<file path="src/rtl/ysyx_201979054_axi_burst_ctrl.sv">
// AXI4 burst master that moves whole cache lines between the line shift-buffer
// and memory. A refill issues one INCR read burst and shifts every R beat into
// the buffer; a writeback issues one INCR write burst and shifts the buffer out
// one beat per W handshake. Channel valids/readies are decoded from the state
// register, while the buffer shift strobe follows the live handshake so each
// beat moves in the same cycle it is transferred.
module ysyx_201979054_axi_burst_ctrl #(
    parameter int AXI_ADDR_WIDTH = 32,
    parameter int AXI_DATA_WIDTH = 32,
    parameter int BLOCK_WIDTH    = 512
) (
    input  logic                        clk,
    input  logic                        arst,
    input  logic                        i_fill_req,
    input  logic                        i_wb_req,
    input  logic [AXI_ADDR_WIDTH-1:0]   i_addr,
    output logic                        o_busy,
    output logic                        o_done,
    output logic                        o_err,
    output logic                        o_fifo_write_en,
    output logic                        o_start_read,
    output logic                        o_start_write,
    output logic                        o_arvalid,
    input  logic                        i_arready,
    output logic [AXI_ADDR_WIDTH-1:0]   o_araddr,
    output logic [7:0]                  o_arlen,
    output logic [2:0]                  o_arsize,
    output logic [1:0]                  o_arburst,
    input  logic                        i_rvalid,
    output logic                        o_rready,
    input  logic                        i_rlast,
    input  logic [1:0]                  i_rresp,
    output logic                        o_awvalid,
    input  logic                        i_awready,
    output logic [AXI_ADDR_WIDTH-1:0]   o_awaddr,
    output logic [7:0]                  o_awlen,
    output logic [2:0]                  o_awsize,
    output logic [1:0]                  o_awburst,
    output logic                        o_wvalid,
    input  logic                        i_wready,
    output logic                        o_wlast,
    output logic [AXI_DATA_WIDTH/8-1:0] o_wstrb,
    input  logic                        i_bvalid,
    output logic                        o_bready,
    input  logic [1:0]                  i_bresp
);

    localparam int BEATS = BLOCK_WIDTH / AXI_DATA_WIDTH;
    localparam int OFFS  = $clog2(BLOCK_WIDTH / 8);
    localparam int CW    = (BEATS > 1) ? $clog2(BEATS) : 1;

    localparam logic [CW-1:0]             LAST_BEAT = CW'(BEATS - 1);
    localparam logic [AXI_ADDR_WIDTH-1:0] OFFS_MASK = AXI_ADDR_WIDTH'((64'd1 << OFFS) - 64'd1);
    localparam logic [2:0]                BEAT_SIZE = 3'($clog2(AXI_DATA_WIDTH / 8));

    typedef enum logic [2:0] {
        IDLE,
        AR,
        R,
        AW,
        W,
        B,
        DONE
    } state_t;

    state_t                    state;
    logic [CW-1:0]             beat_cnt;
    logic [AXI_ADDR_WIDTH-1:0] line_addr;
    logic                      err;
    logic                      is_wb;

    // Burst sequencing: accept a request in IDLE, walk the AXI channels in order,
    // accumulate sticky error status and finish with a one-cycle DONE.
    always_ff @(posedge clk or posedge arst) begin
        if (arst) begin
            state     <= IDLE;
            beat_cnt  <= '0;
            line_addr <= '0;
            err       <= 1'b0;
            is_wb     <= 1'b0;
        end else begin
            case (state)
                IDLE: begin
                    if (i_wb_req) begin
                        state     <= AW;
                        is_wb     <= 1'b1;
                        line_addr <= i_addr & ~OFFS_MASK;
                        beat_cnt  <= '0;
                        err       <= 1'b0;
                    end else if (i_fill_req) begin
                        state     <= AR;
                        is_wb     <= 1'b0;
                        line_addr <= i_addr & ~OFFS_MASK;
                        beat_cnt  <= '0;
                        err       <= 1'b0;
                    end
                end
                AR: begin
                    if (i_arready) begin
                        state <= R;
                    end
                end
                R: begin
                    if (i_rvalid) begin
                        beat_cnt <= beat_cnt + CW'(1);
                        if ((i_rresp != 2'b00) || (i_rlast != (beat_cnt == LAST_BEAT))) begin
                            err <= 1'b1;
                        end
                        if (i_rlast || (beat_cnt == LAST_BEAT)) begin
                            state <= DONE;
                        end
                    end
                end
                AW: begin
                    if (i_awready) begin
                        state <= W;
                    end
                end
                W: begin
                    if (i_wready) begin
                        beat_cnt <= beat_cnt + CW'(1);
                        if (beat_cnt == LAST_BEAT) begin
                            state <= B;
                        end
                    end
                end
                B: begin
                    if (i_bvalid) begin
                        if (i_bresp != 2'b00) begin
                            err <= 1'b1;
                        end
                        state <= DONE;
                    end
                end
                DONE: begin
                    state <= IDLE;
                end
                default: begin
                    state <= IDLE;
                end
            endcase
        end
    end

    assign o_busy          = (state != IDLE);
    assign o_done          = (state == DONE);
    assign o_err           = err;
    assign o_fifo_write_en = ((state == R) && i_rvalid) || ((state == W) && i_wready);
    assign o_start_read    = (state == AR) || (state == R) || ((state == DONE) && !is_wb);
    assign o_start_write   = (state == AW) || (state == W) || (state == B) || ((state == DONE) && is_wb);

    assign o_arvalid = (state == AR);
    assign o_araddr  = line_addr;
    assign o_arlen   = 8'(BEATS - 1);
    assign o_arsize  = BEAT_SIZE;
    assign o_arburst = 2'b01;
    assign o_rready  = (state == R);

    assign o_awvalid = (state == AW);
    assign o_awaddr  = line_addr;
    assign o_awlen   = 8'(BEATS - 1);
    assign o_awsize  = BEAT_SIZE;
    assign o_awburst = 2'b01;
    assign o_wvalid  = (state == W);
    assign o_wlast   = (state == W) && (beat_cnt == LAST_BEAT);
    assign o_wstrb   = {(AXI_DATA_WIDTH / 8){1'b1}};
    assign o_bready  = (state == B);

endmodule

</file>
<file path="config.mk">
export PLATFORM = asap7
export DESIGN_NAME = ysyx_201979054_axi_burst_ctrl
export DESIGN_NICKNAME = d
export VERILOG_FILES = /design/src/rtl/ysyx_201979054_axi_burst_ctrl.sv
export SDC_FILE = /design/constraint.sdc
export NUM_CORES = 1
export LEC_CHECK = 0
export ABC_AREA = 1
export BUFFER_PORTS_ARGS = -buffer_cell BUFx2_ASAP7_75t_R
export CORE_MARGIN = 2.5
export CORE_UTILIZATION = 41
export CORNER = BC
export CTS_CLUSTER_DIAMETER = 5
export DETAILED_ROUTE_END_ITERATION = 7
export HOLD_SLACK_MARGIN = 15.0
export PLACE_DENSITY_LB_ADDON = 0.08
export SYNTH_ARGS = -nofsm -noshare
export SYNTH_HDL_FRONTEND = slang
export SYNTH_SLANG_ARGS = --single-unit
</file>
<file path="constraint.sdc">
# times in ps, capacitances in fF
create_clock -name clk -period 165 [get_ports clk]
set_input_delay 16.5 -clock clk [delete_from_list [all_inputs] [get_ports clk]]
set_output_delay 16.5 -clock clk [all_outputs]
set_load 2 [all_outputs]
</file>
Yosys cells after proc, flatten, opt, wreduce, memory -nomap -nowiden
Cells that the tools add are included.
- equality and inequality tests: 18
- magnitude comparators: 0
- divide/modulo/power cells: 0
- $mul: 0
- mux-type cells: 25
- shifts and indexed selects: 0
- bitwise logic cells: 0
- reductions and logical operators: 25
- add/sub/neg operators: 1
- operators with widths (operator ; number):
    32-bit 2-to-1 mux ; 2
    3-bit 2-to-1 mux ; 9
    3-bit case mux with 6 select lines ; 1
    4-bit 2-to-1 mux ; 4
    2-bit by 1-bit != test with 1-bit output (second input constant) ; 7
    4-bit case mux with 3 select lines ; 1
    3-bit equality test (second input constant) ; 3
    3-bit nonzero test ; 3
    1-bit logical OR ; 8
    8-bit AND reduction ; 1
    1-bit 2-to-1 mux ; 7
    3-bit by 2-bit equality test with 1-bit output (second input constant) ; 2
    6-bit AND reduction ; 1
    2-bit nonzero test ; 3
    1-bit logical AND ; 5
    4-bit by 1-bit adder with 4-bit output (second input constant) ; 1
    4-bit equality test (second input constant) ; 1
    2-bit != test (second input constant) ; 2
    4-bit AND reduction ; 1
    3-bit by 1-bit equality test with 1-bit output (second input constant) ; 1
    3-bit logical NOT ; 1
    3-bit != test (second input constant) ; 1
    1-bit case mux with 3 select lines ; 1
    2-bit AND reduction ; 1
    2 further kinds ; 2
- ROM bits: 0
- bits in latches: 0
- bits of input ports: 46
- bits in writable memories: 0
- memories kept: 0
- flip-flop bits (word level): 41
- logic and storage cells: 74

Logic depth before layout (Yosys ltp)
Gate-level depths: netlist of run 1.
- depth after elaboration: 6
- mapped depth: 8
- gate-level depth less buffers: 7

Worst setup path after synthesis of run 1
Ideal clock, no wire load.
- path kind: flip-flop to output port
- start: reg state[0]
- end: out o_fifo_write_en
- required time: 148.5 ps
- path slack: -6.1 ps
- cell stages (with the launch flop): 8
- data arrival time: 154.6 ps
- cell sequence: DFFASRHQNx1 > BUFx6f > NAND2x1 > NOR2x2 > NAND2x1 > AND2x2 > NOR2x2 > AND2x2
- longest elaborated chain between the ends: 3
- elaborated cells between the ends (all ways): 5
- those cells by class: eq/ne (2); reduce/logical (3)
- RTL lines (element ; line ; text):
    start, declared ; 66 ; state_t state;
    start signal, assigned ; 76 ; state <= IDLE;
    start signal, assigned ; 85 ; state <= AW;
    start signal, assigned ; 91 ; state <= AR;
    3-bit equality test ; -- ;
    via o_wvalid ; 39 ; output logic o_wvalid,
    1-bit logical AND ; 148 ; assign o_fifo_write_en = ((state == R) && i_rvalid) || ((state == W) && i_wready);
    1-bit logical OR ; 148 ;
    end, declared ; 20 ; output logic o_fifo_write_en,
The timed path passes the listed nets, and every way through them passes these cells.

Worst setup path in the final report of run 1
- start: reg state[1]
- end: out o_fifo_write_en
- longest elaborated chain between the ends: 3
- elaborated cells between the ends (all ways): 5
- those cells by class: eq/ne (2); reduce/logical (3)
- RTL lines (element ; line):
    3-bit by 2-bit equality test with 1-bit output / 3-bit equality test (equally long branches) ; 148
    1-bit logical AND ; 148
    1-bit logical OR (*) ; 148
Every way passes the cells marked *; elsewhere a longest branch is shown, timed or not.

==> summary.txt, run 1 <==
Place
  – Final GP Congestion: 0.507
  – IO Port Bufs: 103
  – Dpl hpwl: 790 um
  – Dpl cell area: 44.8 sq um
  – Pre-CTS setup slack: -12.3 ps

Synth
  – Post-Syn Instances: 278
  – Top post-synthesis cells by area: DFFASRHQNx1, BUFx2, NOR2x1, AO21x1, INVx1
  – Avg Inst Size Synth: 0.123 sq um
  – Area leader, netlist: DFFASRHQNx1
  – Count of state elements after synthesis: 35
  – Unique masters post-synth: 28
  – Synth warn: 1
  – Sequential area share after synthesis: 38.8%
  – Synth async-reset ratio: 100%
  – Synth top area share: 38.8%
  – Most common flop cell mapped by yosys: DFFASRHQNx1
  – Mapped cell area: 34.2 sq um

Pwr
  – Pwr per Cell Area: 53,700 mW/mm^2
  – VDD IR max: 12.7 mV
  – LEAKAGE: 29.1 nW

Layout
  – Area taken by multi-input logic gates: 14.2 sq um
  – Proportion of layout cells with a drive suffix above 1: 58.2%
  – Utilization after layout: 67.7%
  – Final instance area: 54.7 sq um
  – Ant diodes: 0
  – Nets: 562
  – Register Area: 13.3 sq um
  – Synth-to-layout area growth: 60.1%
  – Fillers: 454

Floorplanning
  – Die ar.: 200 sq um
  – Core ar.: 80.8 sq um
  – Die width: 14.1 um
  – Starting density of the core: 42.3%
  – Die Height: 14.1 um
  – Rows: 33
  – Io pins: 152

Timing
  – RSZ-0062 raised after global routing: true
  – Final hold vios: 0
  – Clock period minus worst slack: 205 ps
  – Worst Max-Slew Pin Slew: 80.9 ps
  – Worst Skew: 3.08 ps
  – Fmax: 4880 MHz
  – Final Cycle Share: 124%
  – Rel. slew slack: 74.7%
  – PnR worst setup slack: -39.9 ps
  – Final setup viols: 45
  – Final max-slew violation count: 0

Setup path
  – Flop-to-flop setup slack: -30 ps
  – Worst Setup Path Type: flip-flop to output port
  – Worst r2r src: state[1]$_DFFE_PP0P_
  – Crit-path slowest cell: DFFASRHQNx1
  – Critical path cell sequence: BUFx6f -> NAND2x2 -> NOR2x2 -> NAND2x1 -> AND2x2 -> NOR2x2 -> AND2x4 -> BUFx6f
  – Reg-to-Reg End: beat_cnt[1]$_DFFE_PP0P_
  – FF-to-FF path depth: 11
  – Crit. Startpoint: state[1]$_DFFE_PP0P_
  – CP required: 149 ps
  – CP arrival: 188 ps
  – Peak per-stage delay on the critical path: 45 ps
  – Critical Path Fanout Max: 6
  – Worst Setup End Kind: output port
  – Startpoint types: flip-flop

CTS
  – Clock buffer count from CTS: 5
  – TritonCTS clock tree: done
  – Clk root buf: BUFx2
  – H-tree depth: 2
  – Clock Latency Late Sink: 37 ps
  – Clock-pin slew on the worst setup and hold paths: 23 ps
  – Clock sinks: 35
  – Clk buf depth: 2

Routing
  – Vias: 2,954
  – Post-Route WL: 999 um
  – Routed vias/inst: 5.07
  – DR pass1 iterations: 2
  – Iter 0 DRT Violations: 19
  – ANT nets after route: 0
  – DR WL/cell: 1.71 um
  – DRC: 0

GRT
  – Pin count of the biggest net entering global routing: 36
  – Vias in the first global route: 2,888
  – GR Overflow Total: 0
  – Total GRT Usage: 5.75%
  – First-pass GRT wire length: 1.48 mm

Min path
  – Hold WC Path Type: input port to flip-flop
  – Hold Path Origin: i_addr[23]
  – Hold path depth: 4
  – Hold endpoint: o_araddr[23]$_DFFE_PP0P_

Run
  – Number of max-cap violations: 0

Status
  – Failing checks: negative setup slack
  – Status: finished with violations
==> cell type report <==
class | instances | share of cell area, %
tap | 66 | 3.52
sequential | 35 | 24.2
inverter | 39 | 3.36
multi-input combinational | 125 | 26.0
timing repair buffer | 233 | 35.4
tie | 77 | 6.16
clock buffer | 8 | 1.36
==> synthesized netlist by cell type (all sizes together) (2+ instances only) <==
library cell,number
AOI21,5
AND3,10
AO21,33
NOR3,4
NAND3,4
OR4,2
AND2,5
OAI21,3
INV,39
NAND2,7
OA21,4
XOR2,3
DFFASRHQN,35
NOR2,43
BUF,77
==> how the worst max path moves through the flow <==
stage               slack, ps              endpoint
finish                    -40       o_fifo_write_en
CTS                       -40       o_fifo_write_en
floorplan                  -5       o_fifo_write_en
global placement          -11  state[1]$_DFFE_PP0P_
global route              -46       o_fifo_write_en
detailed placement        -12  state[2]$_DFFE_PP0P_
==> flip-flops by register name, summed over array words and instances (netlist names) <==
register  flops
o_araddr     26
beat_cnt      4
is_wb         1
state         3
o_err         1
==> worst max-delay path: cells and delay by family, from the launching register on <==
kind | cells | cell delay (ps)
simple gates | 6 | 73
buf+inv | 2 | 31
flops | 1 | 45
==> cells in the final DEF, fill, tap and decap left out, types with 2 or more instances in the layout <==
cell type    Yosys  layout
AND2x2           5       4
AND3x1          10       9
AO21x1          21      21
AO21x2          12      12
AOI21x1          5       5
BUFx12f          2       2
BUFx2           68     186
BUFx3            2      30
BUFx6f           5      21
DFFASRHQNx1     35      35
INVx1           35      34
INVx2            3       2
INVx3            1       2
NAND2x1          6       5
NAND2x2          1       2
NAND3x1          3       2
NAND3x2          1       2
NOR2x1          40      18
NOR2x2           3      25
NOR3x1           4       4
OA21x2           4       4
OAI21x1          3       3
OR4x1            2       2
TIEHIx1          1      51
TIELOx1          1      26
XOR2x2           3       3
==> metal layers <==
metal | vias to the layer above | wire, um | global-route usage [%]
M1 | 1182 | - | -
M4 | 94 | 123 | 3.59
M7 | - | 0 | 0
M6 | 0 | 0 | 0
M5 | 0 | 122 | 3.64
M2 | 1483 | 315 | 10.2
M3 | 195 | 438 | 11.0
==> where the power goes <==
group | switching (W) | internal, W | leakage, nW | total, W
combinational | 0.000960 | 0.00112 | 24.6 | 0.00208
sequential | 0.000139 | 0.000526 | 3.99 | 0.000665
clock | 0.000102 | 0.0000969 | 0.533 | 0.000199
total | 0.00120 | 0.00174 | 29.1 | 0.00294
==> cell families (layout without fill, tap and decap cells) <==
| group | after synthesis | count (layout) | synth area share, % |
|---|---|---|---|
| AO/OA/AOI/OAI | 46 | 46 | 13.3 |
| flip-flops | 35 | 35 | 38.8 |
| other | 2 | 77 | 0.256 |
| XOR/XNOR | 3 | 3 | 1.41 |
| buffers and inverters | 116 | 280 | 23.9 |
| AND/OR/NAND/NOR | 76 | 76 | 22.3 |
==> through the flow <==
stage / cells / hold WS [ps] / setup TNS, ps / total power, W
2_1_floorplan: 353 / 19.4 / -94.6 / 0.00198
3_3_place_gp: 475 / 31.4 / -258 / 0.00241
3_5_place_dp: 475 / 31.5 / -299 / 0.00243
4_1_cts: 575 / 15.3 / -1026 / 0.00286
5_1_grt: 583 / 15.4 / -1310 / 0.00306
6_report: 583 / 17.0 / -1098 / 0.00294
==> what timing repair did <==
item                                   4_1_cts  5_1_grt
gates resized for setup                     33       13
endpoints found under the hold margin       63        8
setup buffers                               12        4
pin swaps                                    9        4
gates cloned                                 1        0
setup endpoints to repair                   46       45
hold buffers                                80        4
Note: power is estimated with default switching activity, not from simulation.
==> run 2: changes to the inputs <==
==> constraint.sdc (replaced) <==
# times in ps, capacitances in fF
create_clock -name clk -period 165 [get_ports clk]
set_input_delay 24.75 -clock clk [delete_from_list [all_inputs] [get_ports clk]]
set_output_delay 24.75 -clock clk [all_outputs]
set_load 2 [all_outputs]
==> summary.txt, run 2 (synthesis gave the netlist of run 1 again) <==
Place
  – Dpl hpwl: 788 um
  – IO Port Bufs: 103
  – Pre-CTS setup slack: -9.77 ps
  – Final GP Congestion: 0.495
  – Dpl cell area: 44.8 sq um

Setup path
  – Critical Path Fanout Max: 4
  – Flop-to-flop setup slack: -28 ps
  – Startpoint types: flip-flop
  – CP required: 140 ps
  – Worst Setup End Kind: output port
  – CP arrival: 187 ps
  – Worst Setup Path Type: flip-flop to output port

Layout
  – Nets: 535
  – Commonest non-fill, non-tap cell in the layout: BUFx2
  – Final instance area: 54.0 sq um
  – Proportion of layout cells with a drive suffix above 1: 57.7%
  – Commonest cells after routing, fill and taps aside: BUFx2, TIEHIx1, DFFASRHQNx1
  – Area taken by multi-input logic gates: 14.8 sq um
  – Fillers: 454
  – Register Area: 13.3 sq um
  – Synth-to-layout area growth: 58.0%
  – Ant diodes: 0
  – Largest register FFs: 26

Timing
  – Worst Skew: 2.72 ps
  – Final setup viols: 46
  – Fmax: 4730 MHz
  – Final max-slew violation count: 0
  – Rel. slew slack: 76.0%
  – Clock period minus worst slack: 212 ps
  – Final hold vios: 0
  – RSZ-0062 raised after global routing: true
  – Final Cycle Share: 128%
  – Final TNS setup: -1170 ps
  – Worst Max-Slew Pin Slew: 76.8 ps
  – PnR worst setup slack: -46.6 ps

Floorplanning
  – Rows: 33
  – Starting density of the core: 42.3%
  – Die Height: 14.1 um
  – Die ar.: 200 sq um
  – Die width: 14.1 um
  – Io pins: 152
  – Core ar.: 80.8 sq um

Routing
  – DR WL/cell: 1.82 um
  – DR pass1 iterations: 2
  – Routed vias/inst: 5.20
  – Vias: 2,885
  – ANT nets after route: 0
  – Post-Route WL: 1.01 mm
  – DRC: 0
  – Iter 0 DRT Violations: 27

Run
  – Number of max-cap violations: 0

CTS
  – Clock buffer count from CTS: 5
  – Clk buf depth: 2
  – Clock-pin slew on the worst setup and hold paths: 23 ps
  – Clock Latency Late Sink: 37 ps
  – Clk root buf: BUFx2
  – H-tree depth: 2
  – TritonCTS clock tree: done
  – Clock sinks: 35

GRT
  – Pin count of the biggest net entering global routing: 25
  – First-pass GRT wire length: 1.49 mm
  – Total GRT Usage: 5.90%
  – GR Overflow Total: 0
  – Vias in the first global route: 2,871

Pwr
  – Pwr per Cell Area: 55,800 mW/mm^2
  – VDD IR max: 13.5 mV
  – LEAKAGE: 29.7 nW

Status
  – Failing checks: negative setup slack
  – Status: finished with violations

Min path
  – Hold WC Path Type: input port to flip-flop
run 2: cell types whose count changed in the layout (fill, tap and decap cells not counted), sizes merged:
cell and change:
BUF -28
run 2: critical path: stages, from the launching register on:
cell and delay [ps]:
DFFASRHQNx1 48, BUFx6f 20, NAND2x2 12, BUFx6f 16
INVx4 5, BUFx6f 12, AO221x1 20, BUFx3 14
run 2: where the power goes:
group | internal, W | total, W | switching (W)
Sequential | 0.000526 | 0.000681 | 0.000155
Combinational | 0.00114 | 0.00212 | 0.000975
Clock | 0.000109 | 0.000212 | 0.000104
run 2: path summary, 6_finish.rpt:
check / from / endpoint / cells after the start
max in group asynchronous: arst / o_araddr[7]$_DFFE_PP0P_ / 5
worst min-delay path: i_rresp[0] / o_err$_DFFE_PP0P_ / 5
worst max register to register: state[1]$_DFFE_PP0P_ / o_araddr[22]$_DFFE_PP0P_ / 8
min in group asynchronous: arst / o_araddr[9]$_DFFE_PP0P_ / 4
worst max-delay path: state[0]$_DFFE_PP0P_ / o_start_read / 7
worst min register to register: o_err$_DFFE_PP0P_ / o_err$_DFFE_PP0P_ / 1
run 2: layout make-up:
class,instances,share of cell area (%)
clock buffers,7,1.43
inverters,39,3.48
flip-flops and latches,35,24.6
repair buffers,206,33.4
multi-input cells,125,27.3
tie cells,77,6.24
well taps,66,3.56
run 2: per-stage QoR:
stage          utilization (%)  hold slack (ps)  total power (W)  instances
6_report                  66.8             18.9          0.00301        555
4_1_cts                   65.1             16.9          0.00292        547
3_3_place_gp              55.4             39.4          0.00241        473
3_5_place_dp              55.4             39.8          0.00242        473
5_1_grt                   66.8             18.8          0.00313        555
2_1_floorplan                -             27.7          0.00200        353
run 2: what timing repair did:
| action | 4_1_cts | 5_1_grt |
|---|---|---|
| hold endpoints to repair | 38 | 0 |
| cloned | 3 | 1 |
| resized for setup | 51 | 18 |
| hold buffers | 56 | 0 |
| setup endpoints to repair | 46 | 46 |
| setup buffers | 9 | 8 |
| pin swaps | 10 | 8 |
run 2: metal layers:
metal	track usage, %	routed length (um)	up-vias
M3	11.5	441	211
M7	0	0	-
M5	3.78	126	0
M6	0	0	0
M2	10.4	317	1455
M4	3.45	124	91
M1	-	-	1128
==> run 3: changes to the inputs <==
BUFFER_PORTS_ARGS = not set   (was -buffer_cell BUFx2_ASAP7_75t_R)
DONT_BUFFER_PORTS = 1   (was not set)
==> summary.txt, run 3 (synthesis gave the netlist of run 1 again) <==
CTS
  – Clock-pin slew on the worst setup and hold paths: 28 ps
  – Clk buf depth: 2
  – Clock Latency Late Sink: 39 ps
  – Clk root buf: BUFx2
  – Clock sinks: 35
  – H-tree depth: 2
  – TritonCTS clock tree: done
  – Clock buffer count from CTS: 5

Setup path
  – FF-to-FF path depth: 11
  – Flop-to-flop setup slack: -35 ps
  – Reg-to-Reg End: beat_cnt[0]$_DFFE_PP0P_
  – Worst Setup End Kind: output port
  – CP required: 140 ps
  – Critical path cell sequence: BUFx6f -> NAND2x2 -> NOR2x2 -> NAND2x1 -> AND2x2 -> NOR2x2 -> AND2x4
  – Crit-path slowest cell: DFFASRHQNx1
  – CP arrival: 184 ps
  – Worst r2r src: state[1]$_DFFE_PP0P_
  – Startpoint types: flip-flop
  – Most frequent CP cell: NOR2x2
  – Worst Setup Path Type: flip-flop to output port
  – Peak per-stage delay on the critical path: 50 ps
  – Critical Path Fanout Max: 5

GRT
  – Pin count of the biggest net entering global routing: 23
  – Most Used Layer, Global Route: M3
  – Vias in the first global route: 2,556
  – M4 usage: 3.05%
  – M3 usage: 10.9%
  – Total GRT Usage: 5.54%
  – GR Layer Usage M2: 10.3%
  – First-pass GRT wire length: 1.39 mm
  – GR Overflow Total: 0

Layout
  – Ant diodes: 0
  – Commonest non-fill, non-tap cell in the layout: BUFx2
  – Final instance area: 49.5 sq um
  – Synth-to-layout area growth: 44.7%
  – Proportion of layout cells with a drive suffix above 1: 52.2%
  – Nets: 468
  – Commonest cells after routing, fill and taps aside: BUFx2, TIEHIx1, NOR2x2, DFFASRHQNx1, INVx1
  – Fillers: 435
  – Largest register FFs: 26

Status
  – Failing checks: negative setup slack
  – Status: finished with violations

Timing
  – RSZ-0062 raised after global routing: true
  – Final TNS setup: -882 ps
  – Worst hold slack: 16.5 ps
  – Worst Skew: 4.19 ps
  – Final hold vios: 0
  – Final max-slew violation count: 0
  – Rel. slew slack: 86.5%
  – Final Cycle Share: 127%
  – Fmax: 4790 MHz
  – Final setup viols: 46
  – PnR worst setup slack: -43.7 ps
  – Worst Max-Slew Pin Slew: 43.2 ps
  – Clock period minus worst slack: 209 ps

Min path
  – Hold Path Origin: i_rresp[1]
  – Hold endpoint: o_err$_DFFE_PP0P_
  – Hold WC Path Type: input port to flip-flop
  – Hold path depth: 5

Routing
  – DR pass1 iterations: 4
  – Iter 0 DRT Violations: 36
  – ANT nets after route: 0
  – Post-Route WL: 943 um
  – DRC: 0
  – Routed vias/inst: 5.40
  – Vias: 2,640
  – DR WL/cell: 1.93 um

Run
  – Number of max-cap violations: 0

Pwr
  – Switching Fraction: 43.7%
  – LEAKAGE: 27.1 nW
  – Clock share of power: 7.9%
  – Gate power share: 66.8%
  – Switching Power: 0.00117 W
  – Flop pwr share: 25.4%
  – P_int: 0.00151 W
  – Pwr per Cell Area: 54,100 mW/mm^2
  – VDD IR max: 13.3 mV
  – Total power: 0.00268 W

Place
  – Dpl hpwl: 687 um
  – IO Port Bufs: 0
  – Pre-CTS setup slack: -8.94 ps
  – Final GP Congestion: 0.501
  – Dpl cell area: 37.6 sq um

Floorplanning
  – Rows: 33
  – Die width: 14.1 um
  – Die Height: 14.1 um
  – Starting density of the core: 42.3%
  – Io pins: 152
  – Die ar.: 200 sq um
  – Core ar.: 80.8 sq um
-- run 3: how the worst max path moves through the flow --
| stage | start | end | cells past startpoint |
|---|---|---|---|
| 3_3_place_gp | state[2]$_DFFE_PP0P_ | o_fifo_write_en | 7 |
| 3_5_place_dp | state[2]$_DFFE_PP0P_ | o_fifo_write_en | 7 |
| 2_1_floorplan | state[1]$_DFFE_PP0P_ | o_fifo_write_en | 7 |
| 5_1_grt | state[1]$_DFFE_PP0P_ | o_fifo_write_en | 7 |
| 4_1_cts | state[1]$_DFFE_PP0P_ | o_fifo_write_en | 7 |
| 6_report | state[1]$_DFFE_PP0P_ | o_fifo_write_en | 7 |
-- run 3: metal layers --
metal | part of all wire, % | wire length [um]
M2 | 33 | 314
M3 | 45 | 429
M4 | 11 | 101
M5 | 10 | 98
M6 | 0 | 0
M7 | 0 | 0
-- run 3: power by group through the flow --
stage          Sequential [W]  Clock (W)  Combinational, W
2_1_floorplan        0.000671          0           0.00133
3_3_place_gp         0.000670          0           0.00140
3_5_place_dp         0.000673          0           0.00140
4_1_cts              0.000676   0.000215           0.00172
5_1_grt              0.000690   0.000223           0.00188
6_report             0.000679   0.000211           0.00179
-- run 3: repair_timing --
| item | in CTS | in global routing |
|---|---|---|
| gates resized for setup | 35 | 14 |
| endpoints found under the hold margin | 44 | 0 |
| gates cloned | 7 | 0 |
| pin swaps | 7 | 6 |
| setup endpoints to repair | 45 | 46 |
| hold buffers | 92 | 0 |
| setup buffers | 7 | 3 |
-- run 3: cell type report --
cell class	count	area, sq um	share of cell area [%]
Clock inverter	2	0.175	0.354
Inverter	39	1.82	3.69
Sequential cell	35	13.3	26.8
Tap cell	66	1.92	3.89
Timing Repair Buffer	138	13.1	26.5
Tie cell	77	3.37	6.81
Clock buffer	6	0.598	1.21
Multi-Input combinational cell	126	15.2	30.7
-- run 3: worst max-delay path: cells and delay by family (launching register included) --
family                 cells  cell delay [ps]
AND/OR/NAND/NOR            6               71
buffers and inverters      1               20
flip-flops                 1               50
-- run 3: per-stage QoR --
step,util (%),cells
after floorplan,-,353
after global placement,46.5,373
after detailed placement,46.5,373
after CTS,60.1,487
after global routing,61.2,489
final,61.2,489
